===== src/rtl/fa32bit.sv =====
// fa32bit: registered N-bit ripple-carry adder.
//   Computes {cout, s} = a + b + cin through a chain of 1-bit full-adder
//   cells, then captures the result in output flops on the rising clock edge.
// Ports:
//   clk   - clock; all state updates on the rising edge
//   rst_n - synchronous active-low reset; clears s and cout
//   a, b  - N-bit unsigned operands (not registered)
//   cin   - carry-in
//   s     - registered sum, bits [N-1:0] of a+b+cin
//   cout  - registered carry-out, bit N of a+b+cin

module fa32bit_cell (
   input  logic a,
   input  logic b,
   input  logic ci,
   output logic s,
   output logic co
);
   logic p;

   // The propagate term is shared by the sum and the carry.
   assign p  = a ^ b;
   assign s  = p ^ ci;
   assign co = (a & b) | (ci & p);
endmodule

module fa32bit #(
   parameter int N = 32
) (
   input  logic         clk,
   input  logic         rst_n,
   input  logic [N-1:0] a,
   input  logic [N-1:0] b,
   input  logic         cin,
   output logic [N-1:0] s,
   output logic         cout
);
   logic [N:0]   c;
   logic [N-1:0] sum_c;
   logic [N-1:0] s_d, s_q;
   logic         cout_d, cout_q;

   assign c[0] = cin;

   for (genvar i = 0; i < N; i++) begin : g_cell
      fa32bit_cell u_cell (
         .a  (a[i]),
         .b  (b[i]),
         .ci (c[i]),
         .s  (sum_c[i]),
         .co (c[i+1])
      );
   end

   // No enable: the register reloads every non-reset cycle.
   always_comb begin
      s_d    = sum_c;
      cout_d = c[N];
   end

   always_ff @(posedge clk) begin
      if (!rst_n) begin
         s_q    <= '0;
         cout_q <= 1'b0;
      end else begin
         s_q    <= s_d;
         cout_q <= cout_d;
      end
   end

   // Outputs come straight from flops.
   assign s    = s_q;
   assign cout = cout_q;
endmodule


===== config.mk =====
export PLATFORM = ihp-sg13g2
export DESIGN_NAME = fa32bit
export DESIGN_NICKNAME = d
export VERILOG_FILES = /design/src/rtl/fa32bit.sv
export SDC_FILE = /design/constraint.sdc
export NUM_CORES = 1
export LEC_CHECK = 0
export BUFFER_PORTS_ARGS = -buffer_cell sg13g2_buf_2
export CORE_ASPECT_RATIO = 0.5
export CORE_UTILIZATION = 35
export CTS_BUF_LIST = sg13g2_buf_2
export DETAILED_ROUTE_END_ITERATION = 8
export GPL_TIMING_DRIVEN = 0
export MAX_ROUTING_LAYER = Metal4
export PLACE_DENSITY = 0.69
export REMOVE_ABC_BUFFERS = 1
export SYNTH_ARGS = -nofsm -noshare
export SYNTH_HDL_FRONTEND = slang
export SYNTH_SLANG_ARGS = --single-unit

===== constraint.sdc =====
create_clock -name clk -period 2.3 [get_ports clk]
set_input_delay 0.46 -clock clk [delete_from_list [all_inputs] [get_ports clk]]
set_output_delay 0.46 -clock clk [all_outputs]
set_load 0.005 [all_outputs]

# Word level (Yosys, flattened, before mapping)

Index checks and enable logic that the tools add are counted.
Widths: inputs -> output; s select.

Register bits: 33
Input port bits: 67
Word-level logic and storage cells: 162

Bitwise logic cells: 160

Operators by type and width:

| operator    | number |
|---|---|
| $and 1x1->1 | 64 |
| $xor 1x1->1 | 64 |
| $or 1x1->1  | 32 |

# Longest topological paths before layout

Gate-level depths: netlist (run 1).

Depth in word-level cells: 65
Mapped depth: 14
Depth with buffers taken out: 13

# Cells and area by module

Synthesis (run 1) repeated with hierarchy kept, for this count alone.

Cell total of the unflattened synthesis: 230
Area total of the unflattened synthesis: 3677.8 µm²

By module, submodules not included:

| module       | times used | cells each | area an instance (µm²) | seq. area each (µm²) |
|---|---|---|---|---|
| fa32bit      | 1          | 70         | 1994.0                 | 1616.6 |
| fa32bit_cell | 32         | 5          | 52.6                   | 0.0 |

# Least setup slack after synthesis (run 1)

Ideal clock, no wire load.

Path type: input to register
From: in a[1]
To: reg s_q[31], in the netlist s[31]
Library setup time: 118 ps
Arrival: 2270 ps
Required time: 2182 ps
Path slack: -88 ps
Cell stages on the path: 14
Cell sequence: nor2_1 -> or3_1 -> a221oi_1 -> o21ai_1 -> o21ai_1 -> and4_1 -> a21o_2 -> o21ai_1 -> and4_2 -> or3_1 -> buf_4 -> o21ai_1 -> nand4_1 -> mux2_1

Longest elaborated chain between the ends: 62

RTL lines:

| what                   | line | text |
|---|---|---|
| start: declaration     | 32   | `input logic [N-1:0] a,` |
| $xor 1x1->1            | 22   | `assign p = a ^ b;` |
| $and 1x1->1            | 24   | `assign co = (a & b) \| (ci & p);` |
| $or 1x1->1 *           | 24   |  |
| $and 1x1->1 *          | 24   |  |
| $or 1x1->1 *           | 24   |  |
| $and 1x1->1 *          | 24   |  |
| $or 1x1->1 *           | 24   |  |
| $and 1x1->1 *          | 24   |  |
| [46 not listed]        | -    |  |
| $or 1x1->1 *           | 24   |  |
| $and 1x1->1 *          | 24   |  |
| $or 1x1->1 *           | 24   |  |
| $and 1x1->1 *          | 24   |  |
| $or 1x1->1 *           | 24   |  |
| $and 1x1->1 *          | 24   |  |
| $or 1x1->1 *           | 24   |  |
| $xor 1x1->1 *          | 23   | `assign s = p ^ ci;` |
| end signal: assignment | 63   | `s_q <= '0;` |
| end signal: assignment | 66   | `s_q <= s_d;` |
| end: declaration       | 40   | `logic [N-1:0] s_d, s_q;` |

Mark *: on every way between the ends. The rest lies on a longest branch, timed or not.
A chain may end at the register's enable or synchronous reset.

# Worst setup path after layout (run 1)

From: in b[4]
To: reg s_q[29], in the netlist s[29]

Longest elaborated chain between the ends: 52

RTL lines:

| what               | line | text |
|---|---|---|
| start: declaration | 33   | `input logic [N-1:0] b,` |
| $xor 1x1->1        | 22   |  |
| $and 1x1->1        | 24   |  |
| $or 1x1->1 *       | 24   |  |
| $and 1x1->1 *      | 24   |  |
| $or 1x1->1 *       | 24   |  |
| $and 1x1->1 *      | 24   |  |
| $or 1x1->1 *       | 24   |  |
| $and 1x1->1 *      | 24   |  |
| [36 not listed]    | -    |  |
| $or 1x1->1 *       | 24   |  |
| $and 1x1->1 *      | 24   |  |
| $or 1x1->1 *       | 24   |  |
| $and 1x1->1 *      | 24   |  |
| $or 1x1->1 *       | 24   |  |
| $and 1x1->1 *      | 24   |  |
| $or 1x1->1 *       | 24   |  |
| $xor 1x1->1 *      | 23   |  |

Marks and branches as above.

==> results.md, run 1 <==
- The run finished with clean final reports.
- STA puts the critical path data required time at 2.42 ns.
- The number of global-route vias before repair was 2750.
- The TritonCTS clock tree is built.
- Of the post-synthesis cell area, the dominant cell type holds 34.3%.
- The count of filler cells inserted in the layout is 826.
- Setup violations remaining at the end of the flow were counted as 0.
- In the final layout, flip-flops and latches occupy 1620 µm².
- For this block, the initial DRC count from the detailed router was 92.
- STA puts the critical path data arrival time at 2.39 ns.
- The switching power is 359 µW.
- The detailed-routing iteration count for the pre-antenna-repair pass is 4.
- Ranked by instance count, the synthesized netlist is headed by 60 x sg13g2_nor2_1, 38 x sg13g2_xnor2_1, 33 x sg13g2_dfrbpq_1, 29 x sg13g2_nand2_1, 28 x sg13g2_o21ai_1.
- Summing the sequential cell areas from Yosys gives 34.3% of the chip area.
- Tracing the worst setup path back leads to its startpoint at b[4].
- Cells fill 50.0% of the core in the end.
- The number of well-tap cells placed is 0.
- Hold is met by 0.395 ns.
- The number of cells on the worst hold path is 2.
- For the pin with the worst max-slew slack, the measured transition is 0.246 ns.
- The areal power density over the cells is 236 nW/µm².
- The number of clock sinks is 33.
- The flop and latch count out of synthesis is 33.
- Of the cells placed in the final design, the portion with a size suffix greater than 1 is 25.6%.
- In the synthesized netlist the dominant register cell turns out to be sg13g2_dfrbpq_1.
- Synthesis produced 350 cells.
- Entering global routing, the biggest net connects 9 pins.
- By area, the combinational part of the netlist is dominated by simple AND/OR/NAND/NOR gates.
- Setup repair after global routing could not meet its margin everywhere.
- In the final layout, the multi-input gates occupy 3020 µm².
- The remaining number of nets flagged by the antenna check after routing is 0.
- STA classifies the critical path endpoint as a flip-flop.
- The most frequently used cell type in the post-synthesis netlist is sg13g2_nor2_1.
- The cell type with the highest aggregate area in the netlist is sg13g2_dfrbpq_1.
- The CTS clock-pin slew for the worst setup and hold paths is 0.06 ns.
- The count of vias placed by the detailed router is 2670.
- The final-report max-slew violation count came to 0.
- The global router's overall resource usage is 8.28%.
- The die is 199 µm wide.
- The path with the worst hold slack has its endpoint at s[28].
- The congestion estimate from routability-driven global placement came to 0.613.
- The share of total power in sequential cells is 57.1%.
- The standard cell with the maximum stage delay on the critical path is sg13g2_and4_2.
- The worst path needs 2.27 ns of the cycle, external delays included.
- The tool flagged a number of max-cap violations equal to 0.
- The max-fanout violation count was 0.
- The aggregate negative setup slack is 0 ns.
- The vias per cell is 5.07.
- The final-stage net count is 589.
- In this run the static leakage power is 433 nW.
- Averaged over all synthesized cells, the footprint is 13.5 µm².
- The startpoint identified for the worst hold timing path is rst_n.
- The total congestion overflow is 0.
- The die area is 23300 µm².
- For this run, the number of Yosys warnings is 1.
- The path category of the worst min-delay check is input port to flip-flop.
- The number of different library cells used by synthesis comes to 31.
- The total clock buffers created by CTS is 9.
- The peak fanout along the critical path is 5.
- The detailed-route DRC error count is 0.
- The routed length per instance is 20.1 µm.
- The number of top-level pins is 100.
- The complex-gate fraction of the synthesized area is 15.5%.
- The layout-stage area growth over the synthesis result is 38.0%.
- The HPWL after detailed placement is 8430 µm.
- The total area inside the core boundary comes to 13000 µm².
- The global-route wire length before repair is 16100 µm.
- The number of diodes is 0.
- The largest stage delay on the critical path is 0.24 ns.
- The clock root buffer is sg13g2_buf_2.
- In this run switching power makes up 23.4% of total power.
- The headroom to the max-slew limit is 90.2%.
- The worst-case clock buffer depth is 2.
- Per report_power, the combinational group accounts for 28.4% of the total.
- After synthesis, the cell types taking the most area are sg13g2_dfrbpq_1 34%, sg13g2_xnor2_1 12%, sg13g2_nor2_1 9.2%, sg13g2_o21ai_1 5.4%, sg13g2_xor2_1 4.6%.
- Traced cell by cell, the critical path runs through buf_8, nand2_2, and4_2, a221oi_1, buf_2, or2_2, a221oi_1, o21ai_1, a21o_2, o21ai_1, and4_2, or3_1, buf_2, a21oi_2, or3_1, a21oi_2.
- The mapped netlist covers 4710 µm².
- The initial core utilization is 36.3%.
- The number of antenna violations at the first check in global routing was 0.
- The share of cell area taken by muxes after synthesis is 0.385%.
- The clock network is responsible for 14.5% of the overall power.
- The maximum vdd ir drop is 6.23 mV.
- The worst setup path is launched from an input port.
- The critical path is of the input port to flip-flop type.
- Internal power comes to 1.17 mW.
- For this run, the top clock speed supported by timing is 440 MHz.
- The number of hold violations in the final report is 0.
- The simple logic cell fraction of the synthesized area is 29.8%.
- Row generation in the floorplan step produced 21 rows.
- The final clock period utilization by the worst path is 98.7%.
- In this run the vertical extent of the chip is 117 µm.
- The number of hold buffers added after CTS was 0.
- Of the total synthesized cell area, the portion taken by XOR and XNOR cells is 16.3%.
- The count of buffers added on input and output ports is 99.
- CTS built an H-tree with a depth of 3.
- The routed design has 10600 µm of wire.
## power by group through the flow
stage / clock network, mW / registers (mW) / logic (mW)
global placement: 0 / 0.886 / 0.373
detailed placement: 0 / 0.887 / 0.383
floorplan: 0 / 0.890 / 0.212
CTS: 0.236 / 0.875 / 0.395
global route: 0.260 / 0.877 / 0.487
finish: 0.223 / 0.875 / 0.435
## routing by layer
layer	vias to the layer above	wire length (µm)	GRT usage, %	share of wire (%)
Metal3	15	3940	8.65	37
Metal2	1134	6590	16.1	62
Metal5	-	0	-	0
Metal1	1521	-	-	-
Metal4	0	72	0	0.68
## sequential cells by signal, summed over array words and instances, names as in the netlist
register  count
s            32
cout          1
## final cells by class
| cell class | instances | area share [%] |
|---|---|---|
| clock buffers | 9 | 1.26 |
| clock inverters | 7 | 0.586 |
| inverters | 21 | 1.76 |
| multi-input cells | 289 | 46.4 |
| flip-flops and latches | 33 | 24.9 |
| tie cells | 33 | 3.68 |
| repair buffers | 135 | 21.5 |
## how the worst max path moves through the flow
stage / endpoint / depth (start not counted)
CTS: s[31] / 15
finish: s[29] / 16
global placement: s[31] / 14
floorplan: s[31] / 13
global route: s[31] / 15
detailed placement: s[31] / 14
## logic make-up after synthesis
logic type             after synthesis
AND/OR/NAND/NOR                    163
AO/OA/AOI/OAI                       72
XOR/XNOR                            53
flip-flops                          33
buffers and inverters               27
multiplexers                         1
other                                1
## critical path: cells and delay by family
family,cells,cell delay [ns]
AO/OA/AOI/OAI,7,0.77
buffers and inverters,3,0.28
AND/OR/NAND/NOR,6,0.87
## layout by cell type (no fill, tap or decap), types with 12 or more instances in the layout
cell type and instances:
sg13g2_buf_2 100, sg13g2_dfrbpq_1 33, sg13g2_nand2_1 26, sg13g2_nor2_1 56
sg13g2_buf_1 32, sg13g2_and2_1 12, sg13g2_xnor2_1 38, sg13g2_xor2_1 15
sg13g2_tiehi 33, sg13g2_o21ai_1 28, sg13g2_a21oi_1 19, sg13g2_inv_1 28
## stage by stage
| step | setup WS (ns) | std cells | power (mW) | area [µm²] |
|---|---|---|---|---|
| 2_1_floorplan | -0.0722 | 376 | 1.10 | 4890 |
| 3_3_place_gp | -0.567 | 475 | 1.26 | 5790 |
| 3_5_place_dp | -0.607 | 482 | 1.27 | 5840 |
| 4_1_cts | 0.0206 | 511 | 1.51 | 6070 |
| 5_1_grt | -0.0880 | 527 | 1.62 | 6500 |
| 6_report | 0.0297 | 527 | 1.53 | 6500 |
## timing repair
action | 4_1_cts | 5_1_grt
setup buffers | 14 | 18
gates resized for setup | 2 | 35
endpoints found under the setup margin | 6 | 8
pin swaps | 8 | 28
Power figures use the tool's default switching activity.
==> inputs of run 2 (changes only) <==
Settings changed: BUFFER_PORTS_ARGS -buffer_cell sg13g2_buf_2 to -buffer_cell sg13g2_buf_4.
==> results.md, run 2 (same netlist as run 1, synthesis figures left out) <==
- The detailed-routing iteration count for the pre-antenna-repair pass is 4 (unchanged).
- The remaining number of nets flagged by the antenna check after routing is 0 (unchanged).
- The die extent in x is 199 µm (unchanged).
- The maximum vdd ir drop came to 2.07 mV (-67%).
- The H-tree depth is 3 (unchanged).
- The setup slack after layout came to -0.0347 ns (-0.0644 ns).
- The largest net degree at the start of global routing is 9 (unchanged).
- The initial core utilization is 36.3% (unchanged).
- The final-stage net count is 584 (-0.85%).
- The most used cell along the critical path is sg13g2_o21ai_1.
- The count of vias placed by the detailed router is 2712 (+1.6%).
- The final instance area is 6900 µm² (+6.1%).
- The TritonCTS clock tree is built.
- Setup repair after global routing could not meet its margin everywhere.
- The headroom to the max-slew limit came to 91.3% (+1.2 points).
- The peak fanout along the critical path came to 5 (unchanged).
- The maximum frequency from static timing analysis is 428 MHz (-2.8%).
- The final setup violation count is 1 (+1).
- The flow ran to the end, but the final reports show violations.
- The routed length per instance is 20.1 µm (+0.19%).
- The HPWL after detailed placement came to 8470 µm (+0.38%).
- The global router's overall resource usage is 8.42% (+0.14 points).
- The final non-filler cell total is 522 (-0.95%).
- The global-route wire length before repair came to 16400 µm (+2.0%).
- The CTS clock-pin slew for the worst setup and hold paths was 0.07 ns (about the same).
- The number of well-tap cells placed is 0 (unchanged).
- The leakage power summed over all cells is 422 nW (-2.6%).
- The largest stage delay on the critical path is 0.24 ns (about the same).
- The count of buffer and inverter cells on the critical path is 5 (+2).
- The pre-CTS setup slack came to -0.584 ns (+0.0239 ns).
- The count of placed standard cells including taps came to 482 (unchanged).
- The layout cell share with drive strength beyond 1 is 24.1% (-1.5 points).
- The signal on the critical path passes through buf_8, nand2_2, and4_2, a221oi_1, buf_2, buf_8, or2_2, a221oi_1, o21ai_1, a21o_2, o21ai_1, and4_2, or3_1, buf_1, a21oi_2, buf_1, o21ai_1, a21oi_1.
- The number of diodes is 0 (unchanged).
- The required time of the critical path is 2.45 ns (+0.03 ns).
- The library cells used most frequently in the layout, excluding fill and tap cells, are 91 x sg13g2_buf_4, 58 x sg13g2_nor2_1, 38 x sg13g2_xnor2_1.
- The root buffer cell chosen for the clock tree is sg13g2_buf_2.
- The area of the placeable core is 13000 µm² (unchanged).
- The overall power is 1.58 mW (+3.0%).
- The number of buffers inserted for hold repair after clock tree synthesis is 0 (unchanged).
- The aggregate negative setup slack is -0.0347 ns (-0.0347 ns).
- The total clock buffers created by CTS is 9 (unchanged).
- The number of global-route vias before repair is 2761 (+0.40%).
- The category of the critical setup timing path is input port to flip-flop.
- The aggregate routed wire length is 10500 µm (-0.76%).
- The vertical die dimension is 117 µm (unchanged).
- The final period demand of the worst path is 2.33 ns (+0.0644 ns).
- The count of filler cells inserted in the layout came to 789 (-4.5%).
- The vias per cell is 5.20 (+2.5%).
- The number of clock sinks is 33 (unchanged).
- The final clock period utilization by the worst path came to 102% (+2.8 points).
- The final-report max-slew violation count is 0 (unchanged).
- The worst setup path is launched from an input port.
- The total of max-cap violations came to 0 (unchanged).
- The detailed-route DRC error count is 0 (unchanged).
- The max-fanout violation count is 0 (unchanged).
- The number of top-level pins is 100 (unchanged).
- Compared with the post-synthesis result, the final layout area differs by 46.4%.
- Leaving out fill and tap cells, the most frequent cell in the layout is sg13g2_buf_4.
- The die area came to 23300 µm² (unchanged).
- The violation count after the first detailed-route iteration is 102 (+11%).
- The cell type group with the largest total delay on the critical path is compound AO/OA/AOI/OAI gates.
- The total congestion overflow is 0 (unchanged).
- The standard-cell row count is 21 (unchanged).
- The number of port buffers came to 99 (unchanged).
- The number of antenna violations at the first check in global routing is 0 (unchanged).
- The checks that failed: negative setup slack.
- STA classifies the critical path endpoint as a flip-flop.
- The areal power density over the cells was 229 nW/µm² (-2.9%).
- The number of hold violations in the final report is 0 (unchanged).
- The final weighted congestion in routability-driven placement came to 0.615 (+0.18%).
- The flip-flop count of the largest register after layout is 32 (unchanged).
- The actual transition at the worst max-transition pin is 0.217 ns (-0.0293 ns).
- The post-detailed-placement cell area is 6380 µm² (+9.2%).
- The critical path arrival is 2.49 ns (+0.10 ns).
- The path class of the tightest hold or removal check is input port to flip-flop.
- The worst-case clock buffer depth is 2 (unchanged).
- The standard cell with the maximum stage delay on the critical path is sg13g2_and4_2.
run 2: changes by cell type in the layout (fill, tap and decap cells not counted), moves of 2 or more:
cell / previous run / this run
sg13g2_a21oi_1: 19 / 21
sg13g2_a21oi_2: 4 / 2
sg13g2_buf_1: 32 / 28
sg13g2_buf_2: 100 / 11
sg13g2_buf_4: 1 / 91
sg13g2_buf_8: 8 / 5
sg13g2_nor2_1: 56 / 58
sg13g2_nor2_2: 4 / 2
sg13g2_nor4_1: 3 / 5
sg13g2_nor4_2: 3 / 1
run 2: path summary, 6_finish.rpt:
path | startpoint | end | slack, ns | depth (start not counted)
worst max-delay path | a[3] | s[29] | -0.03 | 18
worst min-delay path | rst_n | s[28] | 0.37 | 2
run 2: layout make-up:
type | instances | area (µm²) | area share (%)
Tie cell | 33 | 240 | 3.47
Inverter | 21 | 114 | 1.66
Timing Repair Buffer | 130 | 1840 | 26.7
Clock inverter | 7 | 38.1 | 0.552
Multi-Input combinational cell | 289 | 2970 | 43.0
Sequential cell | 33 | 1620 | 23.4
Clock buffer | 9 | 81.6 | 1.18
run 2: stage by stage:
stage | util [%] | hold slack (ns)
after floorplan | - | 0.547
after global placement | 48.7 | 0.633
after detailed placement | 49.1 | 0.633
after CTS | 50.9 | 0.349
after global routing | 53.1 | 0.336
final | 53.1 | 0.375
run 2: power by group:
group	switching (mW)	internal (mW)
sequential	0.0134	0.865
combinational	0.205	0.268
clock	0.142	0.0859
run 2: routing by layer:
layer,wire (µm),GRT usage (%),vias to the layer above
Metal5,0,-,-
Metal2,6250,15.3,1168
Metal1,-,-,1514
Metal4,105,0,0
Metal3,4160,9.61,30
run 2: what timing repair did:
item                       in CTS  in global routing
setup buffers                   8                 17
resized for setup               7                 17
gates cloned                    0                  0
pin swaps                      16                 24
setup endpoints to repair       5                  5
